<file path="src/rtl/sram_port_pkg.sv">
`default_nettype none
// ============================================================================
// Module      : sram_port_pkg
// Description : Shared types and constants for the SRAM RW0 port controller.
// Revision    : 1.0 - initial release
// ============================================================================
package sram_port_pkg;

    typedef enum logic [0:0] {
        INIT = 1'b0,
        RUN  = 1'b1
    } state_e;

    localparam int c_DEFAULT_DEPTH  = 512;
    localparam int c_DEFAULT_DATA_W = 128;
    localparam int c_DEFAULT_MASK_W = 4;

    localparam int c_RESP_DEPTH = 2;
    localparam int c_PTR_W      = (c_RESP_DEPTH > 1) ? $clog2(c_RESP_DEPTH) : 1;
    localparam int c_OCC_W      = $clog2(c_RESP_DEPTH + 1);

endpackage
`default_nettype wire

</file>
<file path="src/rtl/sram_resp_fifo.sv">
`default_nettype none
// ============================================================================
// Module      : sram_resp_fifo
// Description : Small synchronous response FIFO; owns resp_valid/resp_rdata.
// Revision    : 1.0 - initial release
// ============================================================================
module sram_resp_fifo
    import sram_port_pkg::*;
#(
    parameter int DATA_W = c_DEFAULT_DATA_W
) (
    input  logic               clock,
    input  logic               reset,
    input  logic               push,
    input  logic [DATA_W-1:0]  push_data,
    input  logic               pop,
    output logic [c_OCC_W-1:0] occ,
    output logic               resp_valid,
    output logic [DATA_W-1:0]  resp_rdata
);

    localparam logic [c_PTR_W-1:0] c_LAST_PTR = c_PTR_W'(c_RESP_DEPTH - 1);

    logic [DATA_W-1:0]  r_mem [c_RESP_DEPTH];
    logic [c_PTR_W-1:0] r_wr_ptr;
    logic [c_PTR_W-1:0] r_rd_ptr;
    logic [c_OCC_W-1:0] r_occ;
    logic               w_pop;

    assign w_pop      = pop && (r_occ != '0);
    assign occ        = r_occ;
    assign resp_valid = (r_occ != '0);
    assign resp_rdata = resp_valid ? r_mem[r_rd_ptr] : '0;

    // Storage needs no reset: an entry is only visible once counted in r_occ.
    always_ff @(posedge clock) begin
        if (push) begin
            r_mem[r_wr_ptr] <= push_data;
        end
    end

    always_ff @(posedge clock) begin
        if (!reset) begin
            r_wr_ptr <= '0;
            r_rd_ptr <= '0;
            r_occ    <= '0;
        end else begin
            if (push) begin
                r_wr_ptr <= (r_wr_ptr == c_LAST_PTR) ? '0 : r_wr_ptr + c_PTR_W'(1);
            end
            if (w_pop) begin
                r_rd_ptr <= (r_rd_ptr == c_LAST_PTR) ? '0 : r_rd_ptr + c_PTR_W'(1);
            end
            if (push && !w_pop) begin
                r_occ <= r_occ + c_OCC_W'(1);
            end else if (w_pop && !push) begin
                r_occ <= r_occ - c_OCC_W'(1);
            end
        end
    end

endmodule
`default_nettype wire

</file>
<file path="src/rtl/sram_rw_port_ctrl.sv">
`default_nettype none
// ============================================================================
// Module      : sram_rw_port_ctrl
// Description : Owns the RW0 port of a single-port SRAM: zero-fill after
//               reset, then valid/ready reads and masked writes.
// Revision    : 1.0 - initial release
// ============================================================================
module sram_rw_port_ctrl
    import sram_port_pkg::*;
#(
    parameter int               DEPTH         = c_DEFAULT_DEPTH,
    parameter int               ADDR_W        = $clog2(DEPTH),
    parameter int               DATA_W        = c_DEFAULT_DATA_W,
    parameter int               MASK_W        = c_DEFAULT_MASK_W,
    parameter bit               INIT_ON_RESET = 1'b1,
    parameter logic [DATA_W-1:0] INIT_VALUE   = '0
) (
    input  logic              clock,
    input  logic              reset,
    input  logic              req_valid,
    output logic              req_ready,
    input  logic              req_write,
    input  logic [ADDR_W-1:0] req_addr,
    input  logic [DATA_W-1:0] req_wdata,
    input  logic [MASK_W-1:0] req_wmask,
    output logic              resp_valid,
    input  logic              resp_ready,
    output logic [DATA_W-1:0] resp_rdata,
    output logic              init_done,
    output logic [ADDR_W-1:0] RW0_addr,
    output logic              RW0_en,
    output logic              RW0_wmode,
    output logic [MASK_W-1:0] RW0_wmask,
    output logic [DATA_W-1:0] RW0_wdata,
    input  logic [DATA_W-1:0] RW0_rdata
);

    localparam state_e            c_RST_STATE = INIT_ON_RESET ? INIT : RUN;
    localparam logic [ADDR_W-1:0] c_LAST_ADDR = ADDR_W'(DEPTH - 1);

    state_e             r_state;
    state_e             w_state_nxt;
    logic [ADDR_W-1:0]  r_fill_cnt;
    logic [ADDR_W-1:0]  w_fill_cnt_nxt;
    logic               r_inflight;
    logic               w_accept;
    logic               w_pop;
    logic [c_OCC_W-1:0] w_occ;
    logic [2:0]         w_credit;

    assign init_done = (r_state == RUN);
    assign w_pop     = resp_valid && resp_ready;

    // Entries the buffer will hold after this edge if nothing new is issued.
    assign w_credit  = 3'(w_occ) + 3'(r_inflight) - 3'(w_pop);
    assign req_ready = reset && (r_state == RUN) && (w_credit < 3'(c_RESP_DEPTH));
    assign w_accept  = req_valid && req_ready;

    always_ff @(posedge clock) begin
        if (!reset) begin
            r_state    <= c_RST_STATE;
            r_fill_cnt <= '0;
            r_inflight <= 1'b0;
        end else begin
            r_state    <= w_state_nxt;
            r_fill_cnt <= w_fill_cnt_nxt;
            r_inflight <= w_accept && !req_write;
        end
    end

    always_comb begin
        w_state_nxt    = r_state;
        w_fill_cnt_nxt = r_fill_cnt;
        RW0_en         = 1'b0;
        RW0_wmode      = 1'b0;
        RW0_wmask      = '0;
        RW0_addr       = '0;
        RW0_wdata      = '0;
        if (reset) begin
            case (r_state)
                INIT: begin
                    RW0_en    = 1'b1;
                    RW0_wmode = 1'b1;
                    RW0_wmask = '1;
                    RW0_addr  = r_fill_cnt;
                    RW0_wdata = INIT_VALUE;
                    // Counter parks on the last address so it never wraps in INIT.
                    if (r_fill_cnt == c_LAST_ADDR) begin
                        w_state_nxt = RUN;
                    end else begin
                        w_fill_cnt_nxt = r_fill_cnt + ADDR_W'(1);
                    end
                end
                RUN: begin
                    if (w_accept) begin
                        RW0_en    = 1'b1;
                        RW0_wmode = req_write;
                        RW0_wmask = req_write ? req_wmask : '0;
                        RW0_addr  = req_addr;
                        RW0_wdata = req_wdata;
                    end
                end
                default: w_state_nxt = c_RST_STATE;
            endcase
        end
    end

    sram_resp_fifo #(
        .DATA_W (DATA_W)
    ) u_resp_fifo (
        .clock      (clock),
        .reset      (reset),
        .push       (r_inflight),
        .push_data  (RW0_rdata),
        .pop        (resp_ready),
        .occ        (w_occ),
        .resp_valid (resp_valid),
        .resp_rdata (resp_rdata)
    );

endmodule
`default_nettype wire

</file>
<file path="config.mk">
export PLATFORM = ihp-sg13g2
export DESIGN_NAME = sram_rw_port_ctrl
export DESIGN_NICKNAME = d
export VERILOG_FILES = /design/src/rtl/sram_port_pkg.sv /design/src/rtl/sram_resp_fifo.sv /design/src/rtl/sram_rw_port_ctrl.sv
export SDC_FILE = /design/constraint.sdc
export NUM_CORES = 1
export LEC_CHECK = 0
export ABC_AREA = 1
export BUFFER_PORTS_ARGS = -buffer_cell sg13g2_buf_2
export CORE_UTILIZATION = 55
export CTS_CLUSTER_DIAMETER = 100
export DETAILED_ROUTE_END_ITERATION = 7
export MAX_ROUTING_LAYER = Metal4
export PLACE_DENSITY = 0.9
export SLEW_MARGIN = 10
export SYNTH_ARGS = -nofsm -noshare
export SYNTH_HDL_FRONTEND = slang
export SYNTH_SLANG_ARGS = --single-unit
</file>
<file path="constraint.sdc">
create_clock -name clock -period 2.8 [get_ports clock]
set_input_delay 0 -clock clock [delete_from_list [all_inputs] [get_ports clock]]
set_output_delay 0 -clock clock [all_outputs]
set_load 0.05 [all_outputs]
</file>
# Yosys cells after proc, flatten, opt, wreduce, memory -nomap -nowiden
# Memories as Yosys holds them, arrays and structs flattened. A register that Yosys moved wholly into a read port is not among the register bits.
# Cells that the tools add are included.
dict set report classes {
  n_bitwise 2
  n_reduce_logical 13
  eq_ne 1
  magnitude_cmp 1
  n_mux 27
  n_addsub 7
}
# cell count
set op_table {}
lappend op_table {{$mux 128} 3}
lappend op_table {{$pmux 128 s2} 1}
lappend op_table {{$mux 9} 2}
lappend op_table {{$pmux 9 s2} 1}
lappend op_table {{$mux 1} 12}
lappend op_table {{$mux 4} 3}
lappend op_table {{$add 9x1->9 const B} 1}
lappend op_table {{$eq 9x9->1 const B} 1}
lappend op_table {{$pmux 4 s2} 1}
lappend op_table {{$logic_and 1x1->1} 7}
lappend op_table {{$mux 2} 2}
lappend op_table {{$pmux 1 s2} 2}
lappend op_table {{$reduce_bool 2->1} 2}
lappend op_table {{$add 2x1->3} 1}
lappend op_table {{$logic_not 1->1} 3}
lappend op_table {{$lt 3x2->1 const B} 1}
lappend op_table {{$sub 3x1->3} 1}
lappend op_table {{$add 1x1->1 const B} 2}
lappend op_table {{$add 2x1->2 const B} 1}
lappend op_table {{$not 1->1} 2}
lappend op_table {{$reduce_and 2->1} 1}
lappend op_table {{$sub 2x1->2 const B} 1}
dict set report totals {
  mem_count 1
  in_bits 274
  regBits 15
  wordCells 58
  output_inout_bits 274
  ramBits 256
}
# memory words word_bits rd rd_clocked_by_memory_dff wr line_no
set memory_table {}
lappend memory_table {u_resp_fifo.r_mem 2 128 1 1 1 sram_resp_fifo.sv:24} ;# logic [DATA_W-1:0] r_mem [c_RESP_DEPTH];

# Longest topological paths before layout
# Gate-level depths: netlist (run 1).
dict set report depth {
  ltp_word 9
  mapped_depth 12
  mapped_depth_nobuf 8
}

# By module
# From an unflattened synthesis (run 1), not the netlist that was laid out.
dict set report hier_totals {
  hier_cells 1679
  area_unflattened_um2 25543.1
}
# module cells_per_inst area_per_inst_um2 n_inst seq_area_each_um2
set by_module_without_submodules {}
lappend by_module_without_submodules {sram_resp_fifo 1414 22703.6 1 12786.1}
lappend by_module_without_submodules {sram_rw_port_ctrl 265 2839.5 1 538.9}

# Worst setup path before layout (run 1)
# Ideal clock, no wire load.
dict set report synth_path {
  path_type {reg-to-output}
  start {reg r_state, in the netlist init_done}
  end {out RW0_addr[0]}
  required_ns 2.800
  t_arrival_ns 1.376
  n_path_buf 2
  slack_ns 1.424
  stages_incl_launch_ff 11
  cell_sequence {dfrbpq_1 > nand2_2 > inv_2 > nand2_2 > nor2_2 > nand2_2 > inv_2 > nand2_2 > buf_8 > buf_8 > o21ai_1}
}
dict set report synth_via {
  elab_chain_cells 6
  elab_cells_between_ends 7
  cone_classes {mux: 3; bitwise: 1; reduce/logical: 3}
}
# element line_no
set synth_rtl {}
lappend synth_rtl {{from (decl)} sram_rw_port_ctrl.sv:41} ;# state_e r_state;
lappend synth_rtl {{from (signal assigned)} sram_rw_port_ctrl.sv:61} ;# r_state <= c_RST_STATE;
lappend synth_rtl {{from (signal assigned)} sram_rw_port_ctrl.sv:65} ;# r_state <= w_state_nxt;
lappend synth_rtl {{$logic_and 1x1->1 (2 in a row)} sram_rw_port_ctrl.sv:56} ;# assign req_ready = reset && (r_state == RUN) && (w_credit < 3'(c_RESP_DEPTH));
lappend synth_rtl {{via req_ready} sram_rw_port_ctrl.sv:21} ;# output logic req_ready,
lappend synth_rtl {{$logic_and 1x1->1} sram_rw_port_ctrl.sv:57} ;# assign w_accept = req_valid && req_ready;
lappend synth_rtl {{$mux 9} sram_rw_port_ctrl.sv:95} ;# if (w_accept) begin
lappend synth_rtl {{$pmux 9 s2} sram_rw_port_ctrl.sv:80} ;# case (r_state)
lappend synth_rtl {{$mux 9} sram_rw_port_ctrl.sv:79} ;# if (reset) begin
lappend synth_rtl {{to (decl)} sram_rw_port_ctrl.sv:30} ;# output logic [ADDR_W-1:0] RW0_addr,
# The timed path passes the listed nets, and every way through them passes these cells.

# Worst setup path after layout (run 1)
dict set report layout_path {
  start {reg u_resp_fifo.r_occ[0], in the netlist u_resp_fifo.occ[0]}
  end {out RW0_wdata[16]}
}
dict set report layout_via {
  elab_chain_cells 9
  elab_cells_between_ends 10
  cone_classes {add/sub: 2; order compare: 1; mux: 3; reduce/logical: 4}
}
# element line_no
set layout_rtl {}
lappend layout_rtl {{from (decl)} sram_resp_fifo.sv:27} ;# logic [c_OCC_W-1:0] r_occ;
lappend layout_rtl {{from (signal assigned)} sram_resp_fifo.sv:55} ;# r_occ <= r_occ + c_OCC_W'(1);
lappend layout_rtl {{from (signal assigned)} sram_resp_fifo.sv:57} ;# r_occ <= r_occ - c_OCC_W'(1);
lappend layout_rtl {{parallel branches: the longest is 2 deep, another holds $add 2x1->3} n/a}
lappend layout_rtl {{$sub 3x1->3 (*)} sram_rw_port_ctrl.sv:55} ;# assign w_credit = 3'(w_occ) + 3'(r_inflight) - 3'(w_pop);
lappend layout_rtl {{$lt 3x2->1 (*)} sram_rw_port_ctrl.sv:56}
lappend layout_rtl {{$logic_and 1x1->1 (*)} sram_rw_port_ctrl.sv:56}
lappend layout_rtl {{$logic_and 1x1->1 (*)} sram_rw_port_ctrl.sv:57}
lappend layout_rtl {{$mux 128 (*)} sram_rw_port_ctrl.sv:95}
lappend layout_rtl {{$pmux 128 s2 (*)} sram_rw_port_ctrl.sv:80}
lappend layout_rtl {{$mux 128 (*)} sram_rw_port_ctrl.sv:79}
lappend layout_rtl {{to (decl)} sram_rw_port_ctrl.sv:34} ;# output logic [DATA_W-1:0] RW0_wdata,
# Mark *: on every way between the ends.

==> impl_metrics.yaml, run 1 <==
yosys:
  synth_ff_type: "dfrbpq_1"
  synthTopCellsByArea: "dfrbpq_1 (53%), o21ai_1 (14%), nand2_1 (7.9%)"
  ys_ff_latch: 272
  synth_top_area_frac: 0.527
  ys_seq_area_frac: 0.527
  syn_area_sq_um: 25300
  yosysWarnings: 1
  syn_inst: 1673
  syn_avg_cell_area_sq_um: 15.1
  ys_types: 24
  synth_top_area_cell: "dfrbpq_1"
cts:
  clkSlewWorstSetupHoldPaths_ns: 0.03
  htree_levels: 3
  clk_latency_ns: 0.31
  clock-root-buffer: "buf_8"
  cts_made_buffers: 43
  postCtsSetupBuffers: 0
  cts.sinks: 272
  cts_tree: "done"
  cts_buffer_depth: 3
placement:
  dp_hpwl_mm: 57.2
  placed_cell_area_sq_um: 32100
  place.gp.congestion: 0.979
  port_buffers: 547
  dpl_worst_slack_ns: 1.18
power:
  leakagePower_nw: 952
  power.density_nw_per_um2: 247
  total_power_w: 0.00896
  peakVddDrop_mv: 9.68
floorplan:
  initial_core_util: 0.558
  n_tap_cell: 0
  io_pins: 548
  die_w_microns: 249
  die_area_sq_um: 62200
  die_h_microns: 249
  core_sq_um: 45300
  fp-row-count: 56
timing:
  finalHoldViolations: 0
  finalSetupTns_ns: 0
  drv_fanout: 0
  period_needed_ns: 2.15
  grt_setup_unrepaired: "no"
  fmax_mhz: 466
  min_period_over_period: 0.766
  worstMarginPinSlew_ns: 0.279
  fin_hold_ws_ns: 0.0467
  maxSlewViolCount: 0
  setup_slack_ns: 0.654
  finalSetupViolCount: 0
  clock_skew_ns: 0.0122
  slew-limit-headroom: 0.889
finish:
  area_growth_pct: 43.3
  fin_nets: 2999
  drive_gt1_frac: 0.263
  fin_area_sq_um: 36200
  multi_input_area_sq_um: 8950
  nFillCells: 1598
  final-seq-area_sq_um: 13300
global_route:
  grt_pass1_wl_mm: 119
  grt_max_degree: 9
  grt_util_all_layers: 0.232
  first_global_vias: 15300
  grt_antenna_before_repair: 1
  gr-total-overflow: 0
route:
  drc: 0
  first_pass_iters: 5
  via_per_inst: 5.79
  drtAntennaViolNets: 0
  num_vias: 15800
  wl_mm: 81.9
  routedWlPerCell_microns: 30.0
  drtIter0Drc: 1478
setup_path:
  timing_worst_setup_path_type: "reg -> out"
  cpMostUsedCell: "buf_2"
  cp-end-kind: "primary output"
  max_stage_delay_ns: 0.27
  cp_max_fo: 8
  crit_family: "buffers and inverters"
  setup.worst_path.start_class: "register"
  worst-path-buf-inv: 7
  cp.arrival_ns: 2.15
  cp_cell_sequence: "inv_1 > nand3_1 > nor2_1 > nor2_2 > nand2_2 > inv_2 > nand2_2 > buf_2 > buf_2 > buf_1 > buf_1 > nor2b_1 > buf_2"
  crit_required_ns: 2.80
  crit_slowest_cell: "buf_1"
run:
  cap_violations: 0
status:
  status: "finished, final reports clean"
hold_path:
  worstHoldPathType: "in -> reg"
## tightest hold or removal path, stage by stage
cell and delay (ns):
buf_2 0.09, buf_1 0.14, nand2_1 0.07, a21oi_1 0.03
## repair_timing
| item | CTS | global route |
|---|---|---|
| hold buffers | 131 | 0 |
| resized for setup | 0 | 0 |
| hold endpoints to repair | 258 | 0 |
## cells in the mapped netlist, types with 2 or more instances
cell      count
xnor2_1       2
nor2b_2     108
nand2_2       5
nand2_1     276
inv_1       277
nand3_1      17
buf_4         2
a21oi_1     144
nor2_2        3
nor2b_1      22
buf_8         3
buf_2        36
buf_16       12
o21ai_1     395
buf_1        69
inv_2         2
nor2_1       18
dfrbpq_1    272
nand2b_1      3
nor3_1        3
## flip-flops by register name, summed over array words and instances (netlist names), named ones only
name	count
u_resp_fifo.r_wr_ptr	1
r_fill_cnt	9
u_resp_fifo.occ	2
init_done	1
u_resp_fifo.r_mem	256
u_resp_fifo.r_rd_ptr	1
r_inflight	1
## routing by layer
metal | GRT usage | routed length (microns) | up-vias
Metal1 | - | - | 7344
Metal2 | 0.429 | 39700 | 7336
Metal3 | 0.231 | 32200 | 1120
Metal4 | 0.0369 | 10000 | 0
Metal5 | - | 0 | -
## kinds of logic (layout without fill, tap and decap cells)
kind of cell           Yosys count  count (layout)  synth area share
other                            1             273          0.000287
AND/OR/NAND/NOR                457             457             0.159
XOR/XNOR                         3               3           0.00172
buffers and inverters          401            1186             0.118
AO/OA/AOI/OAI                  539             539             0.193
flip-flops                     272             272             0.527
## metrics by stage
step                instances   util
global placement         2549  0.707
floorplan                1944      -
CTS                      2729  0.799
global route             2730  0.799
detailed placement       2549  0.707
finish                   2730  0.799
## where the power goes
group	switching [W]	total [W]	internal [W]
registers	0.0000457	0.00497	0.00492
clock network	0.00117	0.00348	0.00230
logic	0.000220	0.000516	0.000296
## layout make-up
class | instances | area share
Multi-Input combinational cell | 999 | 0.247
Inverter | 279 | 0.0420
Antenna cell | 1 | 0.000150
Tie cell | 272 | 0.0545
Sequential cell | 272 | 0.368
Timing Repair Buffer | 858 | 0.232
Clock buffer | 49 | 0.0560
## worst paths after layout
kind | startpoint | end | slack [ns] | cells after the start
worst max-delay path | u_resp_fifo.occ[0] | RW0_wdata[16] | 0.65 | 13
worst min-delay path | reset | r_fill_cnt[0] | 0.05 | 4
worst max register to register | r_inflight | u_resp_fifo.r_mem[0][34] | 1.23 | 7
worst min register to register | u_resp_fifo.r_rd_ptr | u_resp_fifo.r_rd_ptr | 0.29 | 1
## cell usage in the layout, fill, tap and decap left out, drive strengths merged, types with 2 or more instances in the layout
master,instances
a21oi,144
xnor2,2
dlygate4sd3,131
inv,279
buf,776
nor3,3
nor2b,130
nand3,17
nand2,281
dfrbpq,272
tiehi,272
o21ai,395
nand2b,3
nor2,21
Note: power is estimated with default switching activity, not from simulation.
==> inputs of run 2 (changes only) <==
--- a/config.mk
+++ b/config.mk
@@ -7,11 +7,11 @@
 export LEC_CHECK = 0
 export ABC_AREA = 1
 export BUFFER_PORTS_ARGS = -buffer_cell sg13g2_buf_2
-export CORE_UTILIZATION = 55
+export CORE_UTILIZATION = 51
 export CTS_CLUSTER_DIAMETER = 100
 export DETAILED_ROUTE_END_ITERATION = 7
 export MAX_ROUTING_LAYER = Metal4
-export PLACE_DENSITY = 0.9
+export PLACE_DENSITY = 0.84
 export SLEW_MARGIN = 10
 export SYNTH_ARGS = -nofsm -noshare
 export SYNTH_HDL_FRONTEND = slang
==> constraint.sdc (replaced) <==
create_clock -name clock -period 2 [get_ports clock]
set_input_delay 0 -clock clock [delete_from_list [all_inputs] [get_ports clock]]
set_output_delay 0 -clock clock [all_outputs]
set_load 0.05 [all_outputs]
==> impl_metrics.yaml, run 2 (synthesis results as in run 1) <==
setup_path:
  timing_worst_setup_path_type: "reg -> out"
  cp-end-kind: "primary output"
  cp_max_fo: 8
  setup.worst_path.start_class: "register"
  rr_startpoint: "r_inflight"
  reg2regPathDepth: 5
  crit_required_ns: 2.00
  cp.arrival_ns: 1.74
  r2r_end: "u_resp_fifo.r_mem[0][74]"
  r2r_setup_slack_ns: 0.58
  crit_path_start: "r_inflight"
finish:
  final_common_cell: "buf_2"
  insertedDiodeCount: 0
  largest_reg_flops: 256
  drive_gt1_frac: 0.265
  final_cell_mix: "buf_2 (556), o21ai_1 (395), inv_1 (277)"
  multi_input_area_sq_um: 8950
  regMostFlops: "u_resp_fifo.r_mem"
  final-seq-area_sq_um: 13300
  area_growth_pct: 43.8
  nFillCells: 1963
  final_core_util: 0.746
  fin_nets: 3011
  instances_no_fill: 2741
hold_path:
  worstHoldEndpoint: "r_inflight"
  hold_depth: 4
  worstHoldPathType: "in -> reg"
  hold_path.startpoint: "req_valid"
floorplan:
  die_area_sq_um: 66400
  initial_core_util: 0.519
  fp-row-count: 58
  die_w_microns: 258
  core_sq_um: 48700
  die_h_microns: 258
  io_pins: 548
  n_tap_cell: 0
global_route:
  gr-total-overflow: 0
  grt_pass1_wl_mm: 112
  grt_max_degree: 9
  grt_util_all_layers: 0.203
  first_global_vias: 14800
  grt_antenna_before_repair: 0
run:
  cap_violations: 0
cts:
  cts.sinks: 272
  cts_tree: "done"
  clock-root-buffer: "buf_8"
  cts_made_buffers: 43
  postCtsSetupBuffers: 0
  cts_buffer_depth: 3
  htree_levels: 3
  clk_latency_ns: 0.30
  cts_resized: 0
  clkSlewWorstSetupHoldPaths_ns: 0.02
timing:
  clock_skew_ns: 0.00732
  min_period_over_period: 0.872
  worstMarginPinSlew_ns: 0.396
  maxSlewViolCount: 0
  finalHoldViolations: 0
  finalSetupViolCount: 0
  finalSetupTns_ns: 0
  grt_setup_unrepaired: "no"
  fmax_mhz: 574
  period_needed_ns: 1.74
  drv_fanout: 0
  slew-limit-headroom: 0.842
power:
  combPwrFrac: 0.057
  p_switching_w: 0.00199
  pwr-share-clk: 0.388
  p_int_w: 0.0105
  power.density_nw_per_um2: 345
  peakVddDrop_mv: 20.2
  p_sw_frac: 0.159
  leakagePower_nw: 1140
  seq_power_share: 0.555
route:
  first_pass_iters: 5
  num_vias: 15200
  via_per_inst: 5.55
  drc: 0
  routedWlPerCell_microns: 27.9
  wl_mm: 76.6
  drtIter0Drc: 1175
  drtAntennaViolNets: 0
placement:
  dp_hpwl_mm: 56.9
  port_buffers: 547
  place.gp.congestion: 0.974
  numPlacedInstances: 2561
status:
  status: "finished, final reports clean"
[run 2: changes by cell type in the layout (fill, tap and decap cells not counted), sizes merged]
cell,before,now
antennanp,1,0
buf,776,788
[run 2: worst max-delay path: stages, from the launching register on]
cell and delay, ns:
dfrbpq_1 0.22, nand3_1 0.17, nand2_2 0.06, nor2_2 0.05, nand2_2 0.03, inv_2 0.03, nand2_2 0.06, buf_2 0.15
buf_1 0.18, buf_1 0.26, nor2b_2 0.07, buf_2 0.16
[run 2: cell type report]
class | instances | share of cell area
Inverter | 279 | 0.0419
Timing Repair Buffer | 870 | 0.235
Multi-Input combinational cell | 999 | 0.246
Tie cell | 272 | 0.0543
Sequential cell | 272 | 0.367
Clock buffer | 49 | 0.0558
[run 2: power groups by stage]
stage	Sequential, W	Clock [W]	Combinational [W]
finish	0.00696	0.00486	0.000708
global placement	0.00699	0	0.000497
floorplan	0.00698	0	0.000278
CTS	0.00695	0.00487	0.000673
global route	0.00696	0.00507	0.000765
detailed placement	0.00700	0	0.000508
[run 2: through the flow]
step	total power, W	worst slack [ns]	instance area, sq um	hold WS, ns
2_1_floorplan	0.00726	0.624	27200	0.0536
3_3_place_gp	0.00749	0.665	32200	0.156
3_5_place_dp	0.00751	0.605	32200	0.158
4_1_cts	0.0125	0.241	36400	0.0949
5_1_grt	0.0128	0.0933	36400	0.118
6_report	0.0125	0.257	36400	0.114
[run 2: what timing repair did]
action	4_1_cts	5_1_grt
hold endpoints to repair	260	0
hold buffers	131	0
endpoints found under the setup margin	0	0
[run 2: worst max path at each step]
stage / endpoint / cells past startpoint
CTS: resp_rdata[12] / 8
global route: resp_rdata[12] / 8
global placement: u_resp_fifo.r_mem[0][80] / 5
detailed placement: resp_rdata[12] / 8
floorplan: RW0_addr[0] / 10
finish: RW0_wdata[68] / 11
[run 2: metal layers]
metal | global-route usage | routed length (microns) | vias up
Metal5 | - | 0 | -
Metal4 | 0.0215 | 7560 | 0
Metal3 | 0.206 | 30400 | 881
Metal2 | 0.380 | 38600 | 6973
Metal1 | - | - | 7364
==> inputs of run 3 (changes only) <==
--- a/config.mk
+++ b/config.mk
@@ -7,11 +7,15 @@
 export LEC_CHECK = 0
 export ABC_AREA = 1
 export BUFFER_PORTS_ARGS = -buffer_cell sg13g2_buf_2
-export CORE_UTILIZATION = 51
+export CELL_PAD_IN_SITES_DETAIL_PLACEMENT = 0
+export CELL_PAD_IN_SITES_GLOBAL_PLACEMENT = 1
+export CORE_MARGIN = 18
+export CORE_UTILIZATION = 39
 export CTS_CLUSTER_DIAMETER = 100
 export DETAILED_ROUTE_END_ITERATION = 7
 export MAX_ROUTING_LAYER = Metal4
 export PLACE_DENSITY = 0.84
+export SKIP_LAST_GASP = 1
 export SLEW_MARGIN = 10
 export SYNTH_ARGS = -nofsm -noshare
 export SYNTH_HDL_FRONTEND = slang
==> impl_metrics.yaml, run 3 (synthesis results as in run 1) <==
status:
  status: "finished, final reports clean"
power:
  p_sw_frac: 0.157
  leakagePower_nw: 2020
  p_int_w: 0.0105
  combPwrFrac: 0.056
  power.density_nw_per_um2: 342
  p_switching_w: 0.00197
  pwr-share-clk: 0.388
  seq_power_share: 0.556
  peakVddDrop_mv: 8.55
route:
  wl_metal3_mm: 31.2
  wl_metal4_mm: 2.89
  first_pass_iters: 5
  metal2Wirelength_mm: 37.6
  drtIter0Drc: 883
  num_vias: 14100
  routedWlPerCell_microns: 26.0
  drc: 0
  drtAntennaViolNets: 0
  wl_mm: 71.8
  via_per_inst: 5.10
setup_path:
  cp-end-kind: "primary output"
  rr_startpoint: "r_inflight"
  max_stage_delay_ns: 0.22
  timing_worst_setup_path_type: "reg -> out"
  crit_slowest_cell: "buf_1"
  r2r_setup_slack_ns: 0.65
  setup.worst_path.start_class: "register"
  cp.arrival_ns: 1.72
  cp_max_fo: 8
  r2r_end: "u_resp_fifo.r_mem[1][42]"
  crit_required_ns: 2.00
  reg2regPathDepth: 5
  cp_cell_sequence: "nor2_1 > inv_1 > buf_2 > buf_1 > buf_1 > o21ai_1 > a21oi_1 > buf_2"
cts:
  htree_levels: 3
  cts_resized: 0
  cts_buffer_depth: 3
  cts_made_buffers: 43
  cts_tree: "done"
  postCtsSetupBuffers: 0
  cts.sinks: 272
  clock-root-buffer: "buf_8"
  clk_latency_ns: 0.30
  cts.hold.buffers_added: 131
  clkSlewWorstSetupHoldPaths_ns: 0.03
timing:
  finalSetupViolCount: 0
  worstMarginPinSlew_ns: 0.396
  period_needed_ns: 1.72
  finalHoldViolations: 0
  drv_fanout: 0
  slew-limit-headroom: 0.842
  fmax_mhz: 582
  min_period_over_period: 0.860
  finalSetupTns_ns: 0
  clock_skew_ns: 0.00524
  maxSlewViolCount: 0
  grt_setup_unrepaired: "no"
global_route:
  grt_max_degree: 9
  grt_antenna_before_repair: 0
  grt_pass1_wl_mm: 106
  grt_util_all_layers: 0.149
  first_global_vias: 14700
  gr-total-overflow: 0
placement:
  port_buffers: 547
  dp_hpwl_mm: 59.2
  place.gp.congestion: 0.930
finish:
  insertedDiodeCount: 0
  drive_gt1_frac: 0.268
  largest_reg_flops: 256
  multi_input_area_sq_um: 8950
  final_core_util: 0.569
  area_growth_pct: 44.7
  nFillCells: 3556
  fin_nets: 3034
  regMostFlops: "u_resp_fifo.r_mem"
  final_common_cell: "buf_2"
  final_cell_mix: "buf_2 (568), o21ai_1 (395), inv_1 (277)"
  final-seq-area_sq_um: 13300
floorplan:
  core_sq_um: 64300
  initial_core_util: 0.393
  fp-row-count: 67
  io_pins: 548
  n_tap_cell: 0
  die_h_microns: 291
  die_area_sq_um: 84400
  die_w_microns: 291
hold_path:
  hold_path.startpoint: "req_valid"
  worstHoldPathType: "in -> reg"
  worstHoldEndpoint: "r_inflight"
  hold_depth: 4
run:
  cap_violations: 0
## run 3: cell count changes in the layout (fill, tap and decap cells not counted), sizes merged
| cell | before | now |
|---|---|---|
| buf | 788 | 811 |
## run 3: power groups by stage
| stage | Combinational, W | Clock [W] | Sequential (W) |
|---|---|---|---|
| floorplan | 0.000278 | 0 | 0.00698 |
| finish | 0.000701 | 0.00485 | 0.00695 |
| global placement | 0.000515 | 0 | 0.00700 |
| detailed placement | 0.000522 | 0 | 0.00700 |
| global route | 0.000761 | 0.00510 | 0.00696 |
| CTS | 0.000688 | 0.00492 | 0.00695 |
## run 3: worst max-delay path by stage
| stage | from | endpoint | slack (ns) | cells past startpoint |
|---|---|---|---|---|
| after floorplan | init_done | RW0_addr[0] | 0.62 | 10 |
| after global placement | u_resp_fifo.occ[0] | resp_rdata[51] | 0.63 | 8 |
| after detailed placement | u_resp_fifo.occ[0] | resp_rdata[23] | 0.60 | 8 |
| after CTS | u_resp_fifo.occ[0] | resp_rdata[9] | 0.25 | 8 |
| after global routing | u_resp_fifo.occ[0] | resp_rdata[13] | 0.03 | 8 |
| final | u_resp_fifo.occ[1] | resp_rdata[15] | 0.28 | 8 |
## run 3: area by class of cell
type | instances | share of cell area
sequential | 272 | 0.364
timing repair buffer | 893 | 0.240
inverter | 279 | 0.0416
tie | 272 | 0.0539
multi-input combinational | 999 | 0.245
clock buffer | 49 | 0.0554
## run 3: metrics by stage
stage	cell area [sq um]	instances	hold WS (ns)	setup slack, ns	power [W]
5_1_grt	36600	2764	0.101	0.0291	0.0128
3_5_place_dp	32400	2584	0.149	0.597	0.00752
6_report	36600	2764	0.106	0.281	0.0125
4_1_cts	36600	2764	0.0847	0.249	0.0126
3_3_place_gp	32400	2583	0.151	0.628	0.00751
2_1_floorplan	27200	1944	0.0536	0.624	0.00726
## run 3: routing by layer
metal	up-vias	track usage	part of all wire
Metal5	-	-	0
Metal2	6398	0.265	0.52
Metal1	7406	-	-
Metal4	0	0.00717	0.040
Metal3	304	0.169	0.44
## run 3: worst max-delay path: cells and delay by family, from the launching register on
kind	cells	cell delay, ns
AO/OA/AOI/OAI	2	0.18
AND/OR/NAND/NOR	1	0.06
flip-flops	1	0.20
buffers and inverters	5	0.97
